Note: the PDK is modified. The flow below ran on ASAP7 with modified .lib files, in which the cells' delays, pin capacitances and power were randomly rescaled. The results are therefore not those of the original ASAP7. The other PDK files (.lef, .gds, wire RC) are unchanged.

--- src/rtl/anton_neopixel_serializer_if.sv ---
// Pixel-buffer handshake and frame control bundle for the NeoPixel serializer.
// The master side is the controller/pixel buffer; the slave side is the serializer.
interface anton_neopixel_serializer_if #(
  parameter int BUFFER_BITS = 3
);
  logic                   start;
  logic                   loop_en;
  logic [BUFFER_BITS-1:0] last_pixel;
  logic                   pixel_req;
  logic [BUFFER_BITS-1:0] pixel_index;
  logic                   pixel_valid;
  logic [31:0]            pixel_data;
  logic                   busy;
  logic                   done;
  logic                   underrun;
  logic                   neo_data;

  modport master (
    output start, loop_en, last_pixel, pixel_valid, pixel_data,
    input  pixel_req, pixel_index, busy, done, underrun, neo_data
  );

  modport slave (
    input  start, loop_en, last_pixel, pixel_valid, pixel_data,
    output pixel_req, pixel_index, busy, done, underrun, neo_data
  );
endinterface

--- src/rtl/anton_neopixel_serializer.sv ---
// WS281x serializer: fetches pixels over req/valid, shifts them out MSB-first with
// cycle-counted high times, prefetches the next pixel and ends each frame with a latch gap.
module anton_neopixel_serializer #(
  parameter int CLK_PER_BIT    = 8,
  parameter int T0H            = 2,
  parameter int T1H            = 5,
  parameter int RESET_CYCLES   = 350,
  parameter int BITS_PER_PIXEL = 24,
  parameter int BUFFER_END     = 7
) (
  input  logic                         clk,
  input  logic                         rst,
  anton_neopixel_serializer_if.slave   bus
);

  localparam int BUFFER_BITS = (BUFFER_END > 0) ? $clog2(BUFFER_END + 1) : 1;
  localparam int SLOT_W      = $clog2(CLK_PER_BIT);
  localparam int BIT_W       = $clog2(BITS_PER_PIXEL);
  localparam int LATCH_W     = $clog2(RESET_CYCLES + 1);

  localparam logic [SLOT_W-1:0]      SLOT_LAST  = SLOT_W'(CLK_PER_BIT - 1);
  localparam logic [SLOT_W-1:0]      T0H_C      = SLOT_W'(T0H);
  localparam logic [SLOT_W-1:0]      T1H_C      = SLOT_W'(T1H);
  localparam logic [BIT_W-1:0]       BIT_TOP    = BIT_W'(BITS_PER_PIXEL - 1);
  localparam logic [LATCH_W-1:0]     LATCH_LAST = LATCH_W'(RESET_CYCLES - 1);
  localparam logic [BUFFER_BITS-1:0] LAST_MAX   = BUFFER_BITS'(BUFFER_END);
  localparam logic [BUFFER_BITS-1:0] INDEX_ONE  = BUFFER_BITS'(1);

  typedef enum logic [1:0] {
    IDLE,
    FETCH,
    TRANSMIT,
    LATCH
  } state_t;

  state_t                    state_reg, state_next;
  logic [BUFFER_BITS-1:0]    index_reg, index_next;
  logic [BUFFER_BITS-1:0]    last_reg, last_next;
  logic [BITS_PER_PIXEL-1:0] shift_reg, shift_next;
  logic [BITS_PER_PIXEL-1:0] shadow_reg, shadow_next;
  logic                      shadow_full_reg, shadow_full_next;
  logic [SLOT_W-1:0]         slot_reg, slot_next;
  logic [BIT_W-1:0]          bit_reg, bit_next;
  logic [LATCH_W-1:0]        latch_reg, latch_next;
  logic                      underrun_reg, underrun_next;
  logic                      done_reg, done_next;
  logic                      neo_reg, neo_next;

  logic                      req;
  logic [BUFFER_BITS-1:0]    req_index;
  logic                      prefetch_en;
  logic [BUFFER_BITS-1:0]    last_clamped;
  logic [BITS_PER_PIXEL-1:0] data_word;
  logic                      unused_data;

  assign last_clamped = (bus.last_pixel > LAST_MAX) ? LAST_MAX : bus.last_pixel;
  assign data_word    = bus.pixel_data[BITS_PER_PIXEL-1:0];
  assign unused_data  = ^bus.pixel_data;
  assign prefetch_en  = (index_reg != last_reg) && !shadow_full_reg;

  always_comb begin
    state_next       = state_reg;
    index_next       = index_reg;
    last_next        = last_reg;
    shift_next       = shift_reg;
    shadow_next      = shadow_reg;
    shadow_full_next = shadow_full_reg;
    slot_next        = slot_reg;
    bit_next         = bit_reg;
    latch_next       = latch_reg;
    underrun_next    = underrun_reg;
    done_next        = 1'b0;
    req              = 1'b0;
    req_index        = index_reg;

    case (state_reg)
      IDLE: begin
        if (bus.start) begin
          last_next        = last_clamped;
          index_next       = '0;
          underrun_next    = 1'b0;
          shadow_full_next = 1'b0;
          state_next       = FETCH;
        end
      end

      FETCH: begin
        req = 1'b1;
        if (bus.pixel_valid) begin
          shift_next = data_word;
          slot_next  = '0;
          bit_next   = BIT_TOP;
          state_next = TRANSMIT;
        end
      end

      TRANSMIT: begin
        // Fetch the following pixel into the shadow while the current one shifts out.
        if (prefetch_en) begin
          req       = 1'b1;
          req_index = index_reg + INDEX_ONE;
          if (bus.pixel_valid) begin
            shadow_next      = data_word;
            shadow_full_next = 1'b1;
          end
        end

        if (slot_reg == SLOT_LAST) begin
          slot_next = '0;
          if (bit_reg == '0) begin
            if (index_reg == last_reg) begin
              latch_next = '0;
              state_next = LATCH;
            end else if (shadow_full_reg) begin
              shift_next       = shadow_reg;
              shadow_full_next = 1'b0;
              index_next       = index_reg + INDEX_ONE;
              bit_next         = BIT_TOP;
            end else if (bus.pixel_valid) begin
              // Prefetch answered exactly on the boundary: use it directly, no gap.
              shift_next       = data_word;
              shadow_full_next = 1'b0;
              index_next       = index_reg + INDEX_ONE;
              bit_next         = BIT_TOP;
            end else begin
              underrun_next = 1'b1;
              index_next    = index_reg + INDEX_ONE;
              state_next    = FETCH;
            end
          end else begin
            bit_next   = bit_reg - 1'b1;
            shift_next = {shift_reg[BITS_PER_PIXEL-2:0], 1'b0};
          end
        end else begin
          slot_next = slot_reg + 1'b1;
        end
      end

      LATCH: begin
        if (latch_reg == LATCH_LAST) begin
          shadow_full_next = 1'b0;
          if (bus.loop_en) begin
            index_next = '0;
            state_next = FETCH;
          end else begin
            done_next  = 1'b1;
            state_next = IDLE;
          end
        end else begin
          latch_next = latch_reg + 1'b1;
        end
      end

      default: begin
        state_next = IDLE;
      end
    endcase
  end

  // The line is registered from next-state values so the first slot is high in the first TRANSMIT cycle.
  always_comb begin
    neo_next = 1'b0;
    if (state_next == TRANSMIT) begin
      neo_next = slot_next < (shift_next[BITS_PER_PIXEL-1] ? T1H_C : T0H_C);
    end
  end

  always_ff @(posedge clk or posedge rst) begin
    if (rst) begin
      state_reg       <= IDLE;
      index_reg       <= '0;
      last_reg        <= '0;
      shift_reg       <= '0;
      shadow_reg      <= '0;
      shadow_full_reg <= 1'b0;
      slot_reg        <= '0;
      bit_reg         <= '0;
      latch_reg       <= '0;
      underrun_reg    <= 1'b0;
      done_reg        <= 1'b0;
      neo_reg         <= 1'b0;
    end else begin
      state_reg       <= state_next;
      index_reg       <= index_next;
      last_reg        <= last_next;
      shift_reg       <= shift_next;
      shadow_reg      <= shadow_next;
      shadow_full_reg <= shadow_full_next;
      slot_reg        <= slot_next;
      bit_reg         <= bit_next;
      latch_reg       <= latch_next;
      underrun_reg    <= underrun_next;
      done_reg        <= done_next;
      neo_reg         <= neo_next;
    end
  end

  assign bus.pixel_req   = req;
  assign bus.pixel_index = req_index;
  assign bus.busy        = (state_reg != IDLE);
  assign bus.done        = done_reg;
  assign bus.underrun    = underrun_reg;
  assign bus.neo_data    = neo_reg;

endmodule

--- src/flat_wrapper.sv ---
// flat-port wrapper written by rule: the top's interface ports become plain ports
module anton_neopixel_serializer_flat 
#(
  parameter int CLK_PER_BIT    = 8,
  parameter int T0H            = 2,
  parameter int T1H            = 5,
  parameter int RESET_CYCLES   = 350,
  parameter int BITS_PER_PIXEL = 24,
  parameter int BUFFER_END     = 7
)
  (clk, rst, bus_start, bus_loop_en, bus_last_pixel, bus_pixel_valid, bus_pixel_data, bus_pixel_req, bus_pixel_index, bus_busy, bus_done, bus_underrun, bus_neo_data);
  anton_neopixel_serializer_if #(.BUFFER_BITS(3)) bus_i ();
  input  logic clk;
  input  logic rst;
  input wire logic [$bits(bus_i.start)-1:0] bus_start;
  input wire logic [$bits(bus_i.loop_en)-1:0] bus_loop_en;
  input wire logic [$bits(bus_i.last_pixel)-1:0] bus_last_pixel;
  input wire logic [$bits(bus_i.pixel_valid)-1:0] bus_pixel_valid;
  input wire logic [$bits(bus_i.pixel_data)-1:0] bus_pixel_data;
  output wire logic [$bits(bus_i.pixel_req)-1:0] bus_pixel_req;
  output wire logic [$bits(bus_i.pixel_index)-1:0] bus_pixel_index;
  output wire logic [$bits(bus_i.busy)-1:0] bus_busy;
  output wire logic [$bits(bus_i.done)-1:0] bus_done;
  output wire logic [$bits(bus_i.underrun)-1:0] bus_underrun;
  output wire logic [$bits(bus_i.neo_data)-1:0] bus_neo_data;
  assign bus_i.start = bus_start;
  assign bus_i.loop_en = bus_loop_en;
  assign bus_i.last_pixel = bus_last_pixel;
  assign bus_i.pixel_valid = bus_pixel_valid;
  assign bus_i.pixel_data = bus_pixel_data;
  assign bus_pixel_req = bus_i.pixel_req;
  assign bus_pixel_index = bus_i.pixel_index;
  assign bus_busy = bus_i.busy;
  assign bus_done = bus_i.done;
  assign bus_underrun = bus_i.underrun;
  assign bus_neo_data = bus_i.neo_data;
  anton_neopixel_serializer #(.CLK_PER_BIT(CLK_PER_BIT), .T0H(T0H), .T1H(T1H), .RESET_CYCLES(RESET_CYCLES), .BITS_PER_PIXEL(BITS_PER_PIXEL), .BUFFER_END(BUFFER_END)) u_core (.clk(clk), .rst(rst), .bus(bus_i));
endmodule
--- config.mk ---
export PLATFORM = asap7
export DESIGN_NAME = anton_neopixel_serializer_flat
export DESIGN_NICKNAME = d
export VERILOG_FILES = /design/src/rtl/anton_neopixel_serializer_if.sv /design/src/rtl/anton_neopixel_serializer.sv /design/src/flat_wrapper.sv
export SDC_FILE = /design/constraint.sdc
export NUM_CORES = 1
export LEC_CHECK = 0
export ABC_AREA = 1
export BUFFER_PORTS_ARGS = -buffer_cell BUFx2_ASAP7_75t_R
export CORE_MARGIN = 0.75
export CORE_UTILIZATION = 38
export CORNER = TC
export CTS_CLUSTER_DIAMETER = 25
export DETAILED_ROUTE_END_ITERATION = 6
export PLACE_DENSITY_LB_ADDON = 0.1
export SYNTH_ARGS = -nofsm -noshare
export SYNTH_HDL_FRONTEND = slang
export SYNTH_SLANG_ARGS = --single-unit
export TC_NLDM_LIB_FILES = /design/modified/asap7sc7p5t_AO_RVT_TT_nldm_211120.lib /design/modified/asap7sc7p5t_INVBUF_RVT_TT_nldm_220122.lib /design/modified/asap7sc7p5t_OA_RVT_TT_nldm_211120.lib /design/modified/asap7sc7p5t_SIMPLE_RVT_TT_nldm_211120.lib /design/modified/asap7sc7p5t_SEQ_RVT_TT_nldm_220123.lib
--- constraint.sdc ---
# times in ps, capacitances in fF
create_clock -name clk -period 335 [get_ports clk]
set_clock_uncertainty 20 [all_clocks]
set_input_delay 16.75 -clock clk [delete_from_list [all_inputs] [get_ports clk]]
set_output_delay 16.75 -clock clk [all_outputs]
set_load 2 [all_outputs]
--- asap7_excerpts/config.mk ---
# Some lines of asap7/config.mk
# The design's config.mk overrides what is set with ?=.
export DONT_USE_CELLS          = *x1p*_ASAP7* *xp*_ASAP7*
export DONT_USE_CELLS          += SDF* ICG*
export PLACE_DENSITY ?= 0.60
export MIN_ROUTING_LAYER       ?= M2
export MIN_CLK_ROUTING_LAYER   ?= M4
export MAX_ROUTING_LAYER       ?= M7
--- asap7_excerpts/tech.lef ---
# Some lines of asap7/lef/asap7_tech_1x_201209.lef
LAYER M2
  TYPE ROUTING ;
  DIRECTION HORIZONTAL ;
  WIDTH 0.018 ;
  PITCH 0.045 0.036 ;
END M2
LAYER M3
  TYPE ROUTING ;
  DIRECTION VERTICAL ;
  PITCH 0.036 ;
  WIDTH 0.018 ;
END M3
LAYER M4
  TYPE ROUTING ;
  DIRECTION HORIZONTAL ;
  PITCH 0.048 ;
  WIDTH 0.024 ;
END M4
LAYER M5
  TYPE ROUTING ;
  DIRECTION VERTICAL ;
  PITCH 0.048 ;
  WIDTH 0.024 ;
END M5
LAYER M6
  TYPE ROUTING ;
  DIRECTION HORIZONTAL ;
  PITCH 0.064 ;
  WIDTH 0.032 ;
END M6
LAYER M7
  TYPE ROUTING ;
  DIRECTION VERTICAL ;
  PITCH 0.064 ;
  WIDTH 0.032 ;
  TYPE ROUTING ;
  DIRECTION VERTICAL ;
END M7
# Some lines of asap7/lef/asap7sc7p5t_28_R_1x_220121a.lef
SITE asap7sc7p5t
  CLASS CORE ;
  SIZE 0.054 BY 0.270 ;
END asap7sc7p5t
--- asap7_excerpts/setRC.tcl ---
# Some lines of asap7/setRC.tcl
# kohm/um and fF/um, for estimates until the routed wires are extracted.
set_layer_rc -layer M2 -resistance 4.62311E-02 -capacitance 1.84542E-01
set_layer_rc -layer M3 -resistance 3.63251E-02 -capacitance 1.53955E-01
set_layer_rc -layer M4 -resistance 2.03083E-02 -capacitance 1.89434E-01
set_layer_rc -layer M5 -resistance 1.93005E-02 -capacitance 1.71593E-01
set_layer_rc -layer M6 -resistance 1.18619E-02 -capacitance 1.76146E-01
set_layer_rc -layer M7 -resistance 1.25311E-02 -capacitance 1.47030E-01
set_wire_rc -signal -resistance 3.23151E-02 -capacitance 1.73323E-01
set_wire_rc -clock -resistance 5.13971E-02 -capacitance 1.44549E-01
--- asap7_excerpts/modified/cells.lib ---
/* modified .lib: these are not the original PDK's values */
/* Excerpt of the modified library that the flow read. It holds, for a selection of cell families,
   the type with the most total area after synthesis of run 1. Some cells of the worst setup path
   after layout of run 1 are included. Some of that path's arcs have their delay table, with only
   the index points near the path's slews and loads. Where several tables fit an arc's edges, the
   slowest sets its delay; tables that set no delay on this path are left out. Further tables are
   examples, with their first few index points only. Units and nominal conditions, the same in each
   file, are given once. Other cells, attributes and tables are omitted. */
/* /design/modified/asap7sc7p5t_AO_RVT_TT_nldm_211120.lib (modified) */
library (asap7sc7p5t_AO_RVT_TT_nldm_211120) {
  delay_model : table_lookup;
  capacitive_load_unit (1,ff);
  leakage_power_unit : "1pW";
  time_unit : "1ps";
  voltage_unit : "1V";
  input_threshold_pct_fall : 50;
  input_threshold_pct_rise : 50;
  nom_voltage : 0.7;
  output_threshold_pct_fall : 50;
  output_threshold_pct_rise : 50;
  slew_lower_threshold_pct_fall : 10;
  slew_lower_threshold_pct_rise : 10;
  slew_upper_threshold_pct_fall : 90;
  slew_upper_threshold_pct_rise : 90;
  lu_table_template (delay_template_7x7_x1) {
    variable_1 : input_net_transition;
    variable_2 : total_output_net_capacitance;
  }
  cell (AO21x1_ASAP7_75t_R) {
    area : 0.08748;
    leakage_power () {
      value : 59.4532;
    }
    pin (Y) {
      direction : output;
      function : "(A1 * A2) + (B)";
      max_capacitance : 46.08;
    }
    pin (A1) {
      direction : input;
      capacitance : 0.389217;
    }
    pin (A2) {
      direction : input;
      capacitance : 0.399014;
    }
    pin (B) {
      direction : input;
      capacitance : 0.399516;
    }
  }
  cell (AO22x1_ASAP7_75t_R) {
    area : 0.13122;
    pin (Y) {
      direction : output;
      function : "(A1 * A2) + (B1 * B2)";
      max_capacitance : 46.08;
      timing () {
        related_pin : "B1";
        timing_sense : positive_unate;
        timing_type : combinational;
        when : "(!A1 * A2 * B2)";
        cell_fall (delay_template_7x7_x1) {
          index_1 ("5, 10, 20");
          index_2 ("0.72, 1.44, 2.88");
          values ( \
            "28.0049, 31.7471, 38.0457", \
            "29.5295, 33.2684, 39.5779", \
            "33.2805, 37.0228, 43.2865" \
          );
        }
      }
    }
    pin (A1) {
      direction : input;
      capacitance : 0.2613;
    }
    pin (A2) {
      direction : input;
      capacitance : 0.286003;
    }
    pin (B1) {
      direction : input;
      capacitance : 0.277852;
    }
    pin (B2) {
      direction : input;
      capacitance : 0.296409;
    }
  }
}
/* /design/modified/asap7sc7p5t_INVBUF_RVT_TT_nldm_220122.lib (modified) */
library (asap7sc7p5t_INVBUF_RVT_TT_nldm_211120) {
  lu_table_template (delay_template_7x7_x1) {
    variable_1 : input_net_transition;
    variable_2 : total_output_net_capacitance;
  }
  cell (BUFx2_ASAP7_75t_R) {
    area : 0.0729;
    leakage_power () {
      value : 85.9484;
    }
    pin (Y) {
      direction : output;
      function : "A";
      max_capacitance : 92.16;
    }
    pin (A) {
      direction : input;
      capacitance : 0.347281;
    }
  }
  cell (BUFx3_ASAP7_75t_R) {
    area : 0.08748;
    pin (Y) {
      direction : output;
      function : "A";
      max_capacitance : 92.16;
      timing () {
        related_pin : "A";
        timing_sense : positive_unate;
        timing_type : combinational;
        cell_fall (delay_template_7x7_x1) {
          index_1 ("10, 20");
          index_2 ("1.44, 2.88");
          values ( \
            "24.0161, 26.942", \
            "28.8495, 31.7497" \
          );
        }
      }
    }
    pin (A) {
      direction : input;
      capacitance : 0.409234;
    }
  }
  cell (INVx1_ASAP7_75t_R) {
    area : 0.04374;
    leakage_power () {
      value : 22.5099;
    }
    pin (Y) {
      direction : output;
      function : "!A";
      max_capacitance : 46.08;
    }
    pin (A) {
      direction : input;
      capacitance : 0.415352;
    }
  }
  cell (INVx2_ASAP7_75t_R) {
    area : 0.05832;
    pin (Y) {
      direction : output;
      function : "!A";
      max_capacitance : 92.16;
      timing () {
        related_pin : "A";
        timing_sense : negative_unate;
        timing_type : combinational;
        cell_rise (delay_template_7x7_x1) {
          index_1 ("10, 20");
          index_2 ("1.44, 2.88, 5.76");
          values ( \
            "10.018, 13.5368, 20.4984", \
            "13.3955, 17.9312, 25.1444" \
          );
        }
      }
    }
    pin (A) {
      direction : input;
      capacitance : 0.799183;
    }
  }
}
/* /design/modified/asap7sc7p5t_OA_RVT_TT_nldm_211120.lib (modified) */
library (asap7sc7p5t_OA_RVT_TT_nldm_211120) {
  lu_table_template (delay_template_7x7_x1) {
    variable_1 : input_net_transition;
    variable_2 : total_output_net_capacitance;
  }
  power_lut_template (power_template_7x7_x1) {
    variable_1 : input_transition_time;
    variable_2 : total_output_net_capacitance;
  }
  cell (OA21x2_ASAP7_75t_R) {
    area : 0.10206;
    leakage_power () {
      value : 131.588;
    }
    pin (Y) {
      direction : output;
      function : "(A1 * B) + (A2 * B)";
      max_capacitance : 92.16;
      timing () {
        related_pin : "A1";
        timing_sense : positive_unate;
        timing_type : combinational;
        cell_rise (delay_template_7x7_x1) {
          index_1 ("5, 10, 20");
          index_2 ("1.44, 2.88");
          values ( \
            "20.4039, 23.9713", \
            "21.8751, 25.4401", \
            "25.0772, 28.5881" \
          );
        }
      }
      internal_power () {
        related_pin : "B";
        when : "(!A1 * A2)";
        rise_power (power_template_7x7_x1) {
          index_1 ("5, 10");
          index_2 ("1.44, 2.88");
          values ( \
            "0.223122, 0.233904", \
            "0.218365, 0.228822" \
          );
        }
      }
    }
    pin (A1) {
      direction : input;
      capacitance : 0.427107;
    }
    pin (A2) {
      direction : input;
      capacitance : 0.450366;
    }
    pin (B) {
      direction : input;
      capacitance : 0.440944;
    }
  }
}
/* /design/modified/asap7sc7p5t_SIMPLE_RVT_TT_nldm_211120.lib (modified) */
library (asap7sc7p5t_SIMPLE_RVT_TT_nldm_211120) {
  lu_table_template (delay_template_7x7_x1) {
    variable_1 : input_net_transition;
    variable_2 : total_output_net_capacitance;
  }
  power_lut_template (power_template_7x7_x1) {
    variable_1 : input_transition_time;
    variable_2 : total_output_net_capacitance;
  }
  cell (AND2x2_ASAP7_75t_R) {
    area : 0.08748;
    leakage_power () {
      value : 133.31;
    }
    pin (Y) {
      direction : output;
      function : "(A * B)";
      max_capacitance : 92.16;
      timing () {
        related_pin : "A";
        timing_sense : positive_unate;
        timing_type : combinational;
        cell_rise (delay_template_7x7_x1) {
          index_1 ("5, 10");
          index_2 ("1.44, 2.88, 5.76");
          values ( \
            "20.2102, 23.937, 30.4119", \
            "21.47, 25.1856, 31.6854" \
          );
        }
      }
    }
    pin (A) {
      direction : input;
      capacitance : 0.376994;
    }
    pin (B) {
      direction : input;
      capacitance : 0.410531;
    }
  }
  cell (NAND2x1_ASAP7_75t_R) {
    area : 0.08748;
    leakage_power () {
      value : 38.3189;
    }
    pin (Y) {
      direction : output;
      function : "(!A) + (!B)";
      max_capacitance : 46.08;
      timing () {
        related_pin : "B";
        timing_sense : negative_unate;
        timing_type : combinational;
        cell_fall (delay_template_7x7_x1) {
          index_1 ("5, 10, 20, 40, 80");
          index_2 ("1.44, 2.88, 5.76");
          values ( \
            "6.49483, 9.6159, 15.7992", \
            "7.70587, 10.8109, 17.0246", \
            "9.8316, 13.3093, 19.4892", \
            "12.6744, 17.3753, 24.566", \
            "16.0409, 22.5153, 32.2883" \
          );
        }
      }
      internal_power () {
        related_pin : "B";
        rise_power (power_template_7x7_x1) {
          index_1 ("5, 10");
          index_2 ("0.72, 1.44");
          values ( \
            "0.226857, 0.235881", \
            "0.217932, 0.225003" \
          );
        }
      }
    }
    pin (A) {
      direction : input;
      capacitance : 0.693128;
    }
    pin (B) {
      direction : input;
      capacitance : 0.693232;
    }
  }
  cell (NAND3x2_ASAP7_75t_R) {
    area : 0.2916;
    pin (Y) {
      direction : output;
      function : "(!A) + (!B) + (!C)";
      max_capacitance : 92.16;
      timing () {
        related_pin : "C";
        timing_sense : negative_unate;
        timing_type : combinational;
        cell_rise (delay_template_7x7_x1) {
          index_1 ("5, 10, 20");
          index_2 ("1.44, 2.88, 5.76, 11.52");
          values ( \
            "10.8807, 13.1859, 17.6724, 26.4484", \
            "12.1834, 14.5284, 19.0812, 27.8753", \
            "14.9149, 17.1576, 21.7232, 30.5239" \
          );
        }
      }
    }
    pin (A) {
      direction : input;
      capacitance : 1.85069;
    }
    pin (B) {
      direction : input;
      capacitance : 1.80906;
    }
    pin (C) {
      direction : input;
      capacitance : 1.66927;
    }
  }
  cell (NOR2x1_ASAP7_75t_R) {
    area : 0.08748;
    leakage_power () {
      value : 34.4664;
    }
    pin (Y) {
      direction : output;
      function : "(!A * !B)";
      max_capacitance : 46.08;
      timing () {
        related_pin : "A";
        timing_sense : negative_unate;
        timing_type : combinational;
        cell_rise (delay_template_7x7_x1) {
          index_1 ("5, 10, 20");
          index_2 ("0.72, 1.44");
          values ( \
            "13.4844, 17.5607", \
            "15.669, 19.7775", \
            "19.1375, 23.7092" \
          );
        }
      }
    }
    pin (A) {
      direction : input;
      capacitance : 0.921251;
    }
    pin (B) {
      direction : input;
      capacitance : 0.935806;
    }
  }
  cell (OR3x1_ASAP7_75t_R) {
    area : 0.08748;
    leakage_power () {
      value : 42.4782;
    }
    pin (Y) {
      direction : output;
      function : "(A) + (B) + (C)";
      max_capacitance : 46.08;
      timing () {
        related_pin : "A";
        timing_sense : positive_unate;
        timing_type : combinational;
        cell_rise (delay_template_7x7_x1) {
          index_1 ("5, 10");
          index_2 ("0.72, 1.44");
          values ( \
            "11.8412, 14.5648", \
            "13.3326, 16.0511" \
          );
        }
      }
    }
    pin (A) {
      direction : input;
      capacitance : 0.431802;
    }
    pin (B) {
      direction : input;
      capacitance : 0.403735;
    }
    pin (C) {
      direction : input;
      capacitance : 0.403944;
    }
  }
  cell (TIEHIx1_ASAP7_75t_R) {
    area : 0.04374;
    leakage_power () {
      value : 0.710235;
    }
    pin (H) {
      direction : output;
      function : "1";
    }
  }
  cell (XNOR2x2_ASAP7_75t_R) {
    area : 0.16038;
    pin (Y) {
      direction : output;
      function : "(A * B) + (!A * !B)";
      max_capacitance : 92.16;
      timing () {
        related_pin : "B";
        timing_sense : negative_unate;
        timing_type : combinational;
        when : "!A";
        cell_fall (delay_template_7x7_x1) {
          index_1 ("10, 20, 40");
          index_2 ("1.44, 2.88");
          values ( \
            "29.2027, 32.1716", \
            "31.3553, 34.3441", \
            "34.5727, 37.5575" \
          );
        }
      }
    }
    pin (A) {
      direction : input;
      capacitance : 0.904569;
    }
    pin (B) {
      direction : input;
      capacitance : 0.874524;
    }
  }
  cell (XOR2x2_ASAP7_75t_R) {
    area : 0.16038;
    leakage_power () {
      value : 153.149;
    }
    pin (Y) {
      direction : output;
      function : "(A * !B) + (!A * B)";
      max_capacitance : 92.16;
    }
    pin (A) {
      direction : input;
      capacitance : 0.856378;
    }
    pin (B) {
      direction : input;
      capacitance : 0.903989;
    }
  }
}
/* /design/modified/asap7sc7p5t_SEQ_RVT_TT_nldm_220123.lib (modified) */
library (asap7sc7p5t_SEQ_RVT_TT_nldm_220123) {
  lu_table_template (delay_template_7x7) {
    variable_1 : input_net_transition;
    variable_2 : total_output_net_capacitance;
  }
  power_lut_template (passive_power_template_7x1) {
    variable_1 : input_transition_time;
  }
  cell (DFFASRHQNx1_ASAP7_75t_R) {
    area : 0.37908;
    leakage_power () {
      value : 124.079;
    }
    pin (QN) {
      direction : output;
      function : "IQN";
      max_capacitance : 46.08;
      timing () {
        related_pin : "CLK";
        timing_sense : non_unate;
        timing_type : rising_edge;
        cell_rise (delay_template_7x7) {
          index_1 ("20, 40, 80");
          index_2 ("1.44, 2.88, 5.76");
          values ( \
            "51.1017, 58.1779, 69.8835", \
            "55.7191, 62.8044, 74.5133", \
            "62.2782, 69.3635, 81.0723" \
          );
        }
      }
    }
    pin (CLK) {
      direction : input;
      capacitance : 0.300884;
      internal_power () {
        when : "(!D * !RESETN * !SETN * !QN)";
        rise_power (passive_power_template_7x1) {
          index_1 ("5, 10, 20");
          values ( \
            "0.507327, 0.501805, 0.492533" \
          );
        }
      }
    }
    pin (D) {
      direction : input;
      capacitance : 0.365091;
    }
    pin (RESETN) {
      direction : input;
      capacitance : 0.480863;
    }
    pin (SETN) {
      direction : input;
      capacitance : 0.701643;
    }
    ff (IQN,IQNN) {
      clear : "!SETN";
      clocked_on : "CLK";
      next_state : "!D";
      preset : "!RESETN";
    }
  }
}
# results with the modified .lib
# After elaboration in Yosys (flattened, before gate mapping)
# Cells that the tools add are included.
# op_classes
addsub	4
n_mul	0
div	0
magnitude_cmp	1
eq_ne	19
n_shift	0
mux	62
n_bitwise	0
n_reduce_logical	16
# op_table
operator	n
$mux 24	5
$pmux 24 s2	1
$mux 9	4
$mux 3	11
$mux 5	5
$mux 1	20
$pmux 9 s2	1
$mux 2	8
$reduce_and 7->1	2
$ne 2x2->1 const B	6
$pmux 5 s2	1
$add 9x1->9 const B	1
$eq 9x9->1 const B	1
$pmux 3 s3	1
$reduce_and 3->1	3
$ne 2x1->1 const B	4
$pmux 2 s4	1
$reduce_bool 2->1	4
$add 3x1->3 const B	2
$eq 2x2->1 const B	3
$pmux 3 s2	1
$logic_not 5->1	1
$reduce_and 5->1	1
$sub 5x1->5 const B	1
other kinds (13)	14
# totals
ff_bits	77
latch_bits	0
mem_bits_rw	0
rom_bits	0
inputBits	40
mem_count	0

# Logic depth before layout (Yosys ltp)
# Gate-level depths: netlist of run 1.
# logic_depth
ltp_word	9
depth_mapped	13

# Worst setup path after synthesis of run 1
# Ideal clock, no wire load.
# synth_timing
kind	reg-to-reg
startpoint	register u_core.bit_reg[3]
endpoint	register u_core.shift_reg[10]
setup_ps	17.0
t_arrival_ps	236.5
required_time_ps	298.0
path_slack_ps	61.5
path_stages_with_launch	11
n_path_buf	4
path_cell_list	DFFASRHQNx1 BUFx6f NAND2x2 OR3x1 BUFx3 OR3x1 NAND2x1 BUFx12f BUFx12f NAND2x1 NAND3x2
# synth_between
elab_chain_len	4
# synth_lines
item	line	source
start: declaration	anton_neopixel_serializer.sv:43	logic [BIT_W-1:0] bit_reg, bit_next;
start signal: assignment	anton_neopixel_serializer.sv:190	bit_reg <= bit_next;
$logic_not 5->1 (*)	anton_neopixel_serializer.sv:110	if (bit_reg == '0) begin
$mux 24	anton_neopixel_serializer.sv:110	
$mux 24	anton_neopixel_serializer.sv:108	if (slot_reg == SLOT_LAST) begin
$pmux 24 s2	anton_neopixel_serializer.sv:76	case (state_reg)
end signal: assignment	anton_neopixel_serializer.sv:186	shift_reg <= shift_next;
end: declaration	anton_neopixel_serializer.sv:39	logic [BITS_PER_PIXEL-1:0] shift_reg, shift_next;
# Every way passes the cells marked *; elsewhere a longest branch is shown, timed or not. The select of a mux whose other input is x is not followed.
# A chain may end at the register's enable or synchronous reset.

# Worst setup path in the final report of run 1
# layout_timing
startpoint	register u_core.index_reg[1]
endpoint	output bus_pixel_index[1]
# layout_between
elab_chain_len	4
# layout_lines
item	line	source
start: declaration	anton_neopixel_serializer.sv:37	logic [BUFFER_BITS-1:0] index_reg, index_next;
start signal: assignment	anton_neopixel_serializer.sv:184	index_reg <= index_next;
branches (longest 3 deep; another with $add 3x1->3)	n/a	
$mux 3 (*)	anton_neopixel_serializer.sv:76	
end: declaration	flat_wrapper.sv:21	output wire logic [$bits(bus_i.pixel_index)-1:0] bus_pixel_index;
# Mark *: on every way between the ends.

# The excerpt's cells in the synthesized netlist of run 1
# synth_cells_by_type
cell_type	n	area_um2
DFFASRHQNx1	77	29.189
NAND2x1	258	22.570
OA21x2	51	5.205
INVx1	100	4.374
AO21x1	37	3.237
NAND3x2	11	3.208
NOR2x1	29	2.537
BUFx2	21	1.531
XOR2x2	8	1.283
OR3x1	8	0.700
BUFx3	7	0.612
XNOR2x2	2	0.321
AND2x2	3	0.262
INVx2	3	0.175
AO22x1	1	0.131
TIEHIx1	1	0.044
other types (15)	81	11.212
total	698	86.591

# Cell delays on the worst setup path of the routed design of run 1
# With extracted wires. A load is pins plus wire; the timer also models wire resistance, so a delay can differ from the table's value at that load.
# layout_launch
kind	reg-to-output
launch_clk_at_ps	78.4
# layout_arcs
cell_type	pins	edges	input_wire_delay_ps	input_transition_ps	output_load_fF	cell_delay_ps	t_out_ps
DFFASRHQNx1	CLK to QN	rise to rise	0.0	25.2	2.38	56.8	135.2
XNOR2x2	B to Y	rise to fall	0.2	29.3	1.79	33.5	168.9
NAND3x2	C to Y	fall to rise	0.2	11.0	3.83	16.1	185.3
NAND2x1	B to Y	rise to fall	0.8	22.5	1.88	11.2	197.3
INVx2	A to Y	fall to rise	0.2	19.1	1.66	13.7	211.2
NAND2x1	B to Y	rise to fall	0.2	15.2	2.54	11.2	222.6
AO22x1	B1 to Y	fall to fall	0.1	16.2	0.66	31.5	254.3
BUFx3	A to Y	fall to fall	0.1	12.1	2.13	26.4	280.7
# layout_capture
t_arrival_ps	280.9
required_time_ps	298.2
path_slack_ps	17.4

# results with the modified .lib
==> reports/summary.txt, run 1 <==
Status: finished, final reports clean
Reg clk slew, reported paths: 25 ps
Fraction of registers with async set/reset: 100%
RSZ-0062 raised after global routing: no
CP endpoint kind: primary output
Final hold violation count: 0
FILL cells: 1220
Worst path cell trace: XNOR2x2 > NAND3x2 > NAND2x1 > INVx2 > NAND2x1 > AO22x1 > BUFx3
IO Port Bufs: 39
Area of the multi-input gates: 49.1 um^2
Netlist Area Pre-Place: 86.6 um^2
Critical path fanouts, max: 4
Core Region: 224 um^2
Synth Flop Type: DFFASRHQNx1
Drt wl/cell: 1.62 um
Setup TNS: 0 ps
LEAKAGE: 46.9 nW
Setup violators final: 0
Yosys top cell by area: DFFASRHQNx1
Starting Density: 38.7%
Gr ovfl total: 0
Max cap viols: 0
Fin crit share: 94.8%
CTS Buf Count: 9
Residual DRC: 0
Cells after synthesis: 698
Worst VDD drop: 2.02 mV
H-tree depth: 3
Setup ws final: 17.4 ps
DRT antenna net count: 0
DRT iter0 DRCs: 71
Register area share after synthesis: 33.7%
Vias: 6014
Vias in the first global route: 6011
Final Max Tran Viols: 0
Die area: 275 um^2
Slew headroom: 59.2%
Synth Area per Inst: 0.124 um^2
CTS tree: built
Yosys top cell area share: 33.7%
Most instantiated cells after synthesis: NAND2x1 (258), INVx1 (100), DFFASRHQNx1 (77)
Synthesis-to-layout area growth: 19.8%
Worst skew pair latency: 79 ps
# clock sinks: 77
Die width: 16.6 um
Global-route wire length before repair: 2770 um
Most common cell in the netlist: NAND2x1
Worst-margin pin slew: 130 ps
Crit path largest cell delay: 57 ps
Pre-CTS WS: 34.5 ps
Synth Register Bits: 77
Via density: 5.94
Num rows: 55
CTS root buf: BUFx4
Hold WC Path Type: in -> reg
Slowest CP cell: DFFASRHQNx1
Pwr dens: 6420 mW/mm^2
Largest net degree at the start of global routing: 78
Distinct cells, synth: 31
# IOs: 48
Die height: 16.6 um
Drt total wl: 1640 um
DRT Pass-1 Iters: 3
Post-DP HPWL: 1070 um
Crit path DAT: 281 ps
Largest cells by area after synthesis: DFFASRHQNx1 (34%), NAND2x1 (26%), OA21x2 (6.0%), NAND3x1 (5.4%), INVx1 (5.1%)
Buf/Inv on CP: 2
Register Area: 29.2 um^2
Share of layout cells above drive strength 1: 27.7%
Largest delay contributor family on the critical path: flip-flops
Setup CP Type: reg -> out
Worst Path Required: 298 ps
Total GRT Usage: 7.58%
Number of warnings issued by yosys: 1
Placer Congestion: 0.531
Fmax: 3150 MHz
Clock buffer depth: 2
Period minus WS final: 318 ps
ANT cells: 0
Crit path launch type: register
# nets final: 938
CP most frequent cell: NAND2x1
==> cells in the final DEF (no fill, tap or decap) <==
cell / instances
AO22x1: 1
DFFASRHQNx1: 77
BUFx4: 9
OR4x1: 3
OAI22x1: 1
XNOR2x2: 2
AO21x1: 37
AND2x2: 3
INVx8: 1
NOR2x1: 29
XNOR2x1: 1
NAND2x1: 258
OA21x2: 51
BUFx3: 1
TIEHIx1: 77
NAND2x2: 2
INVx2: 6
AOI21x1: 2
BUFx8: 2
AO32x1: 1
OAI21x1: 28
NAND3x1: 29
NAND3x2: 11
AND3x1: 1
OR3x1: 8
AOI22x1: 2
XOR2x2: 8
BUFx6f: 21
OR2x2: 1
BUFx2: 132
INVx1: 98
==> worst min-delay path, stage by stage <==
cell and delay, ps:
BUFx2 17, BUFx2 22, AO21x1 20, NAND2x1 7, INVx1 8, NAND2x1 6, AND2x2 19
==> where the power goes <==
part           internal, mW  switching [mW]
Combinational        0.0460          0.0263
Sequential            0.421         0.00322
Clock                0.0970          0.0716
==> cell type report <==
class	instances	area share [%]
Multi-Input combinational cell	479	47.4
Sequential cell	77	28.1
Timing Repair Buffer	150	12.0
Inverter	104	4.56
Tie cell	77	3.25
Tap cell	110	3.09
Clock buffer	15	1.50
Clock inverter	1	0.0562
==> final timing paths <==
| check | start | endpoint | slack [ps] | cells past startpoint |
|---|---|---|---|---|
| max in group asynchronous | rst | u_core.shadow_reg[1] | 242 | 5 |
| setup reg to reg | u_core.slot_reg[0] | u_core.shift_reg[21] | 35 | 9 |
| min in group asynchronous | rst | u_core.bus.done | 14 | 5 |
| hold / removal | bus_start | u_core.shadow_full_reg | 4 | 7 |
| hold reg to reg | u_core.bit_reg[3] | u_core.bit_reg[3] | 36 | 1 |
| setup / recovery | u_core.index_reg[1] | bus_pixel_index[1] | 17 | 7 |
==> per-stage QoR <==
| stage | area [um^2] | hold WS, ps | util, % | power, mW | instances |
|---|---|---|---|---|---|
| after floorplan | 89.9 | 1.84 | - | 0.480 | 774 |
| after global placement | 94.7 | 29.1 | 42.3 | 0.492 | 902 |
| after detailed placement | 94.7 | 29.5 | 42.3 | 0.492 | 902 |
| after CTS | 103 | 1.45 | 46.1 | 0.669 | 1010 |
| after global routing | 104 | 1.92 | 46.3 | 0.683 | 1013 |
| final | 104 | 4.17 | 46.3 | 0.665 | 1013 |
==> routing by layer <==
layer / GRT usage, % / vias up / routed length (um)
M7: 0 / - / 0
M6: 0 / 0 / 0
M5: 1.52 / 0 / 23
M4: 1.57 / 38 / 70
M3: 16.0 / 146 / 851
M2: 17.6 / 3380 / 695
M1: - / 2450 / -
==> cells by family after synthesis <==
group	Yosys count	share of synthesized area [%]
other	1	0.0505
buffers and inverters	141	9.53
AOI/OAI and AO/OA	123	14.6
xor gates and xnor gates	11	2.05
and+or+nand+nor	345	40.1
DFF	77	33.7
==> what timing repair did <==
action,4_1_cts,5_1_grt
gates resized for setup,2,4
pin swaps,0,2
endpoints found under the setup margin,4,3
hold buffers,90,0
setup buffers,3,3
endpoints found under the hold margin,137,0
gates cloned,0,0
Note: power is estimated with default switching activity, not from simulation.
==> run 2, diff against run 1 <==
RECOVER_POWER = 25   (was unset)
# results with the modified .lib
==> reports/summary.txt, run 2 (synthesis gave the netlist of run 1 again) <==
Synthesis-to-layout area growth: 19.6% (about the same)
Commonest non-fill, non-tap cell in the layout: NAND2x1
Global-route wire length before repair: 2770 um (unchanged)
Net Sw Power: 0.101 mW (about the same)
DRT Pass-1 Iters: 3 (unchanged)
Fmax: 3150 MHz (about the same)
Gr ovfl total: 0 (unchanged)
ANT cells: 0 (unchanged)
CTS Buf Count: 9 (unchanged)
Placer Congestion: 0.531 (unchanged)
Fin crit share: 94.8% (about the same)
# clock sinks: 77 (unchanged)
Net Sw Frac: 15.2% (about the same)
Num rows: 55 (unchanged)
Worst VDD drop: 2.03 mV (+0.22%)
# IOs: 48 (unchanged)
Worst Path Required: 298 ps (about the same)
Hold wc startpoint: bus_start
Vias in the first global route: 6011 (unchanged)
Post-DP HPWL: 1070 um (unchanged)
IO Port Bufs: 39 (unchanged)
Flop pwr share: 63.9% (about the same)
Worst reg2reg path startpoint: u_core.slot_reg[0]
CP endpoint kind: primary output
Via density: 5.95 (+0.28%)
Setup CP Type: reg -> out
Critical path fanouts, max: 4 (unchanged)
Int Power: 0.565 mW (+0.11%)
Residual DRC: 0 (unchanged)
Die width: 16.6 um (unchanged)
Share of layout cells above drive strength 1: 27.6% (-0.11 points)
Drt wl/cell: 1.62 um (+0.12%)
Setup ws final: 17.3 ps (-0.0535 ps)
# nets final: 938 (unchanged)
Failing checks: max-slew violations
Period minus WS final: 318 ps (+0.0535 ps)
Drt total wl: 1640 um (+0.12%)
Post-Layout Cell Count: 1013 (unchanged)
Total GRT Usage: 7.58% (unchanged)
Die height: 16.6 um (unchanged)
H-tree depth: 3 (unchanged)
CTS root buf: BUFx4
Hold slack: 4.16 ps (-0.0146 ps)
Vias: 6031 (+0.28%)
Worst skew pair latency: 79 ps (about the same)
Reg clk slew, reported paths: 25 ps (about the same)
CP startpoint: u_core.index_reg[1]
RSZ-0062 raised after global routing: no
Crit path DAT: 281 ps (about the same)
Power share of the clock group: 25.3% (about the same)
Pwr dens: 6430 mW/mm^2 (+0.19%)
Core Region: 224 um^2 (unchanged)
LEAKAGE: 46.8 nW (-0.21%)
Worst-margin pin slew: 340 ps (+209 ps)
Setup TNS: 0 ps (unchanged)
Setup violators final: 0 (unchanged)
DRT iter0 DRCs: 69 (-2.8%)
Clock buffer depth: 2 (unchanged)
Largest net degree at the start of global routing: 78 (unchanged)
Die area: 275 um^2 (unchanged)
Hold WC Path Type: in -> reg
CTS tree: built
Dpl cells: 902 (unchanged)
Final Max Tran Viols: 78 (+78)
Starting Density: 38.7% (unchanged)
Slew headroom: -6.15% (-65 points)
Status: complete, but fails checks
Most frequent cells in the layout: NAND2x1 (258), BUFx2 (133), INVx1 (99)
FILL cells: 1223 (+0.25%)
Final hold violation count: 0 (unchanged)
Combinational share of power: 10.8% (about the same)
Pre-CTS WS: 34.5 ps (unchanged)
Max cap viols: 0 (unchanged)
Crit path launch type: register
DRT antenna net count: 0 (unchanged)
[run 2: cell count changes in the layout (fill, tap and decap cells not counted)]
| cell | change |
|---|---|
| INVx2 | -1 |
| BUFx6f | -1 |
| BUFx2 | +1 |
| INVx1 | +1 |
[run 2: metal layers]
metal	routed length, um	vias to the layer above	global-route usage (%)
M2	691	3390	17.6
M6	0	0	0
M4	71	38	1.57
M7	0	-	0
M5	23	0	1.52
M1	-	2450	-
M3	855	153	16.0
[run 2: path summary, 6_finish.rpt]
path | slack, ps | cells past startpoint | end
max | 17 | 7 | bus_pixel_index[1]
min | 4 | 7 | u_core.shadow_full_reg
max reg2reg | 35 | 9 | u_core.shift_reg[21]
min reg2reg | 36 | 1 | u_core.bit_reg[3]
max in group asynchronous | 155 | 5 | u_core.shadow_reg[1]
min in group asynchronous | 80 | 5 | u_core.shadow_reg[13]
[run 2: metrics by stage]
stage	total power, mW	utilization, %	cell area [um^2]
6_report	0.666	46.3	104
5_1_grt	0.684	46.3	104
4_1_cts	0.669	46.1	103
3_5_place_dp	0.492	42.3	94.7
3_3_place_gp	0.492	42.3	94.7
2_1_floorplan	0.480	-	89.9
[run 2: area by class of cell]
type | instances | area, um^2 | area share [%]
Multi-Input combinational cell | 479 | 49.1 | 47.4
Clock buffer | 15 | 1.56 | 1.51
Tap cell | 110 | 3.21 | 3.10
Inverter | 104 | 4.71 | 4.55
Tie cell | 77 | 3.37 | 3.25
Clock inverter | 1 | 0.0583 | 0.0563
Sequential cell | 77 | 29.2 | 28.2
Timing Repair Buffer | 150 | 12.4 | 12.0
[run 2: power by group through the flow]
stage / Combinational (mW) / Sequential (mW) / Clock (mW)
after floorplan: 0.0412 / 0.439 / 0
after global placement: 0.0542 / 0.438 / 0
after detailed placement: 0.0543 / 0.438 / 0
after CTS: 0.0723 / 0.425 / 0.173
after global routing: 0.0766 / 0.426 / 0.182
final: 0.0719 / 0.426 / 0.169
[run 2: critical path: stages, from the launching register on]
cell and delay, ps:
DFFASRHQNx1 57, XNOR2x2 34, NAND3x2 16, NAND2x1 11, INVx2 14, NAND2x1 11
AO22x1 32, BUFx3 26
[run 2: repair_timing]
action / in CTS / in global routing
hold buffers: 90 / 0
setup buffers: 3 / 3
pin swaps: 0 / 2
hold endpoints to repair: 137 / 0
gates resized for setup: 2 / 4
setup endpoints to repair: 4 / 3
==> run 3, diff against run 2 <==
CORE_ASPECT_RATIO = 0.8   (was unset)
# results with the modified .lib
==> reports/summary.txt, run 3 (synthesis gave the netlist of run 1 again) <==
Status: finished, final reports clean
CP startpoint: u_core.index_reg[0]
Hold WC Path Type: in -> reg
Fmax: 3130 MHz (-0.65%)
Gr ovfl total: 0 (unchanged)
Crit path largest cell delay: 67 ps (+10 ps)
Worst VDD drop: 1.92 mV (-5.0%)
DRT antenna net count: 0 (unchanged)
Commonest non-fill, non-tap cell in the layout: NAND2x1
Hold wc startpoint: bus_pixel_valid
Global-route wire length before repair: 2800 um (+1.3%)
CP endpoint kind: primary output
CTS Buf Count: 9 (unchanged)
Setup TNS: 0 ps (unchanged)
Period minus WS final: 320 ps (+2.07 ps)
Placer Congestion: 0.553 (+4.0%)
Int Power: 0.551 mW (-2.5%)
Drt total wl: 1660 um (+1.0%)
Reg clk slew, reported paths: 26 ps (about the same)
H-tree depth: 3 (unchanged)
Vias: 6070 (+0.65%)
Net Sw Power: 0.105 mW (+3.8%)
ANT cells: 0 (unchanged)
Die width: 18.4 um (+11%)
DRT iter0 DRCs: 74 (+7.2%)
IO Port Bufs: 39 (unchanged)
Worst reg2reg path startpoint: u_core.state_reg[0]
M2 Track Usage GR: 18.7% (+1.1 points)
Synthesis-to-layout area growth: 19.4%
# clock sinks: 77 (unchanged)
Most frequent cells in the layout: NAND2x1 (258), BUFx2 (133), INVx1 (99)
GR Util M3: 15.8% (-0.25 points)
Slew headroom: 7.65% (+14 points)
Combinational share of power: 11.1% (+0.3 points)
LEAKAGE: 46.8 nW (unchanged)
Worst skew pair latency: 81 ps (+3 ps)
Gr busiest metal: M2
Crit path launch type: register
Largest net degree at the start of global routing: 39 (-50%)
CTS tree: built
# nets final: 941 (+0.32%)
Drt wl/cell: 1.65 um (+1.9%)
Pwr dens: 6340 mW/mm^2 (-1.3%)
Core Region: 223 um^2 (-0.37%)
Vias in the first global route: 5954 (-0.95%)
Worst path cell trace: XNOR2x1 > NAND3x2 > NAND2x1 > INVx2 > NAND2x1 > AO22x1 > BUFx3
Post-DP HPWL: 1100 um (+3.0%)
Fin crit share: 95.4% (+0.62 points)
Clock buffer depth: 2 (unchanged)
Starting Density: 38.8% (+0.14 points)
CTS root buf: BUFx4
CP most frequent cell: NAND2x1
Setup CP Type: reg -> out
Die height: 15.0 um (-9.6%)
FILL cells: 1238 (+1.2%)
Residual DRC: 0 (unchanged)
M4 Usage GRT: 1.97% (+0.40 points)
Crit path DAT: 283 ps (+2 ps)
Worst-margin pin slew: 296 ps (-44.1 ps)
Setup violators final: 0 (unchanged)
Num rows: 49 (-11%)
Via density: 6.05 (+1.5%)
Power share of the clock group: 24.1% (-1.2 points)
Net Sw Frac: 16.0% (+0.83 points)
# IOs: 48 (unchanged)
RSZ-0062 raised after global routing: yes
Final hold violation count: 0 (unchanged)
Critical path fanouts, max: 4 (unchanged)
Fin util: 46.4% (+0.062 points)
Slowest CP cell: DFFASRHQNx1
Final Max Tran Viols: 0 (-100%)
Max cap viols: 0 (unchanged)
Die area: 276 um^2 (+0.11%)
DRT Pass-1 Iters: 4 (+1)
Worst Path Required: 298 ps (about the same)
Share of layout cells above drive strength 1: 27.8% (+0.24 points)
Flop pwr share: 64.8% (+0.9 points)
Overall Power: 0.656 mW (-1.6%)
Total GRT Usage: 7.78% (+0.20 points)
-- run 3: final cells by class --
type	instances	area [um^2]	share of cell area (%)
Clock buffer	12	1.24	1.20
Multi-Input combinational cell	479	49.1	47.5
Timing Repair Buffer	153	12.6	12.2
Clock inverter	4	0.277	0.268
Tie cell	77	3.37	3.26
Sequential cell	77	29.2	28.2
Inverter	104	4.68	4.53
Tap cell	98	2.86	2.76
-- run 3: final timing paths --
path                                         end  depth (start not counted)  slack [ps]
max                           bus_pixel_index[1]                          7          15
min                           u_core.slot_reg[2]                          5           3
max reg2reg                  u_core.index_reg[1]                         10          39
min reg2reg                    u_core.bit_reg[3]                          1          36
max in group asynchronous   u_core.shift_reg[18]                          5          85
min in group asynchronous  u_core.shadow_reg[17]                          4          51
-- run 3: routing by layer --
layer  routed length [um]  vias to the layer above
M1                      -                     2455
M2                    747                     3416
M3                    807                      160
M4                     77                       39
M5                     25                        0
M6                      0                        0
M7                      0                        -
-- run 3: through the flow --
stage | setup WS [ps] | hold WS (ps) | std cells | area (um^2)
2_1_floorplan | 61.5 | 1.84 | 774 | 89.9
3_3_place_gp | 29.5 | 29.0 | 891 | 94.5
3_5_place_dp | 27.5 | 29.3 | 891 | 94.5
4_1_cts | 1.59 | 0.893 | 1002 | 103
5_1_grt | -0.518 | 0.781 | 1004 | 103
6_report | 15.3 | 2.94 | 1004 | 103
-- run 3: critical path: cells and delay by family, from the launching register on --
family / cells / cell delay, ps
DFF: 1 / 67
buffers and inverters: 2 / 39
and+or+nand+nor: 3 / 36
AOI/OAI and AO/OA: 1 / 32
xor gates and xnor gates: 1 / 27
-- run 3: power by group through the flow --
stage | logic (mW) | registers (mW) | clock network (mW)
detailed placement | 0.0549 | 0.438 | 0
CTS | 0.0732 | 0.424 | 0.162
finish | 0.0728 | 0.425 | 0.158
global route | 0.0777 | 0.425 | 0.171
floorplan | 0.0412 | 0.439 | 0
global placement | 0.0548 | 0.438 | 0
-- run 3: what timing repair did --
item                                    in CTS  in global routing
endpoints found under the setup margin       4                  3
setup buffers                                4                  2
hold buffers                                91                  1
hold endpoints to repair                    95                  1
pin swaps                                    2                  2
resized for setup                            4                  2
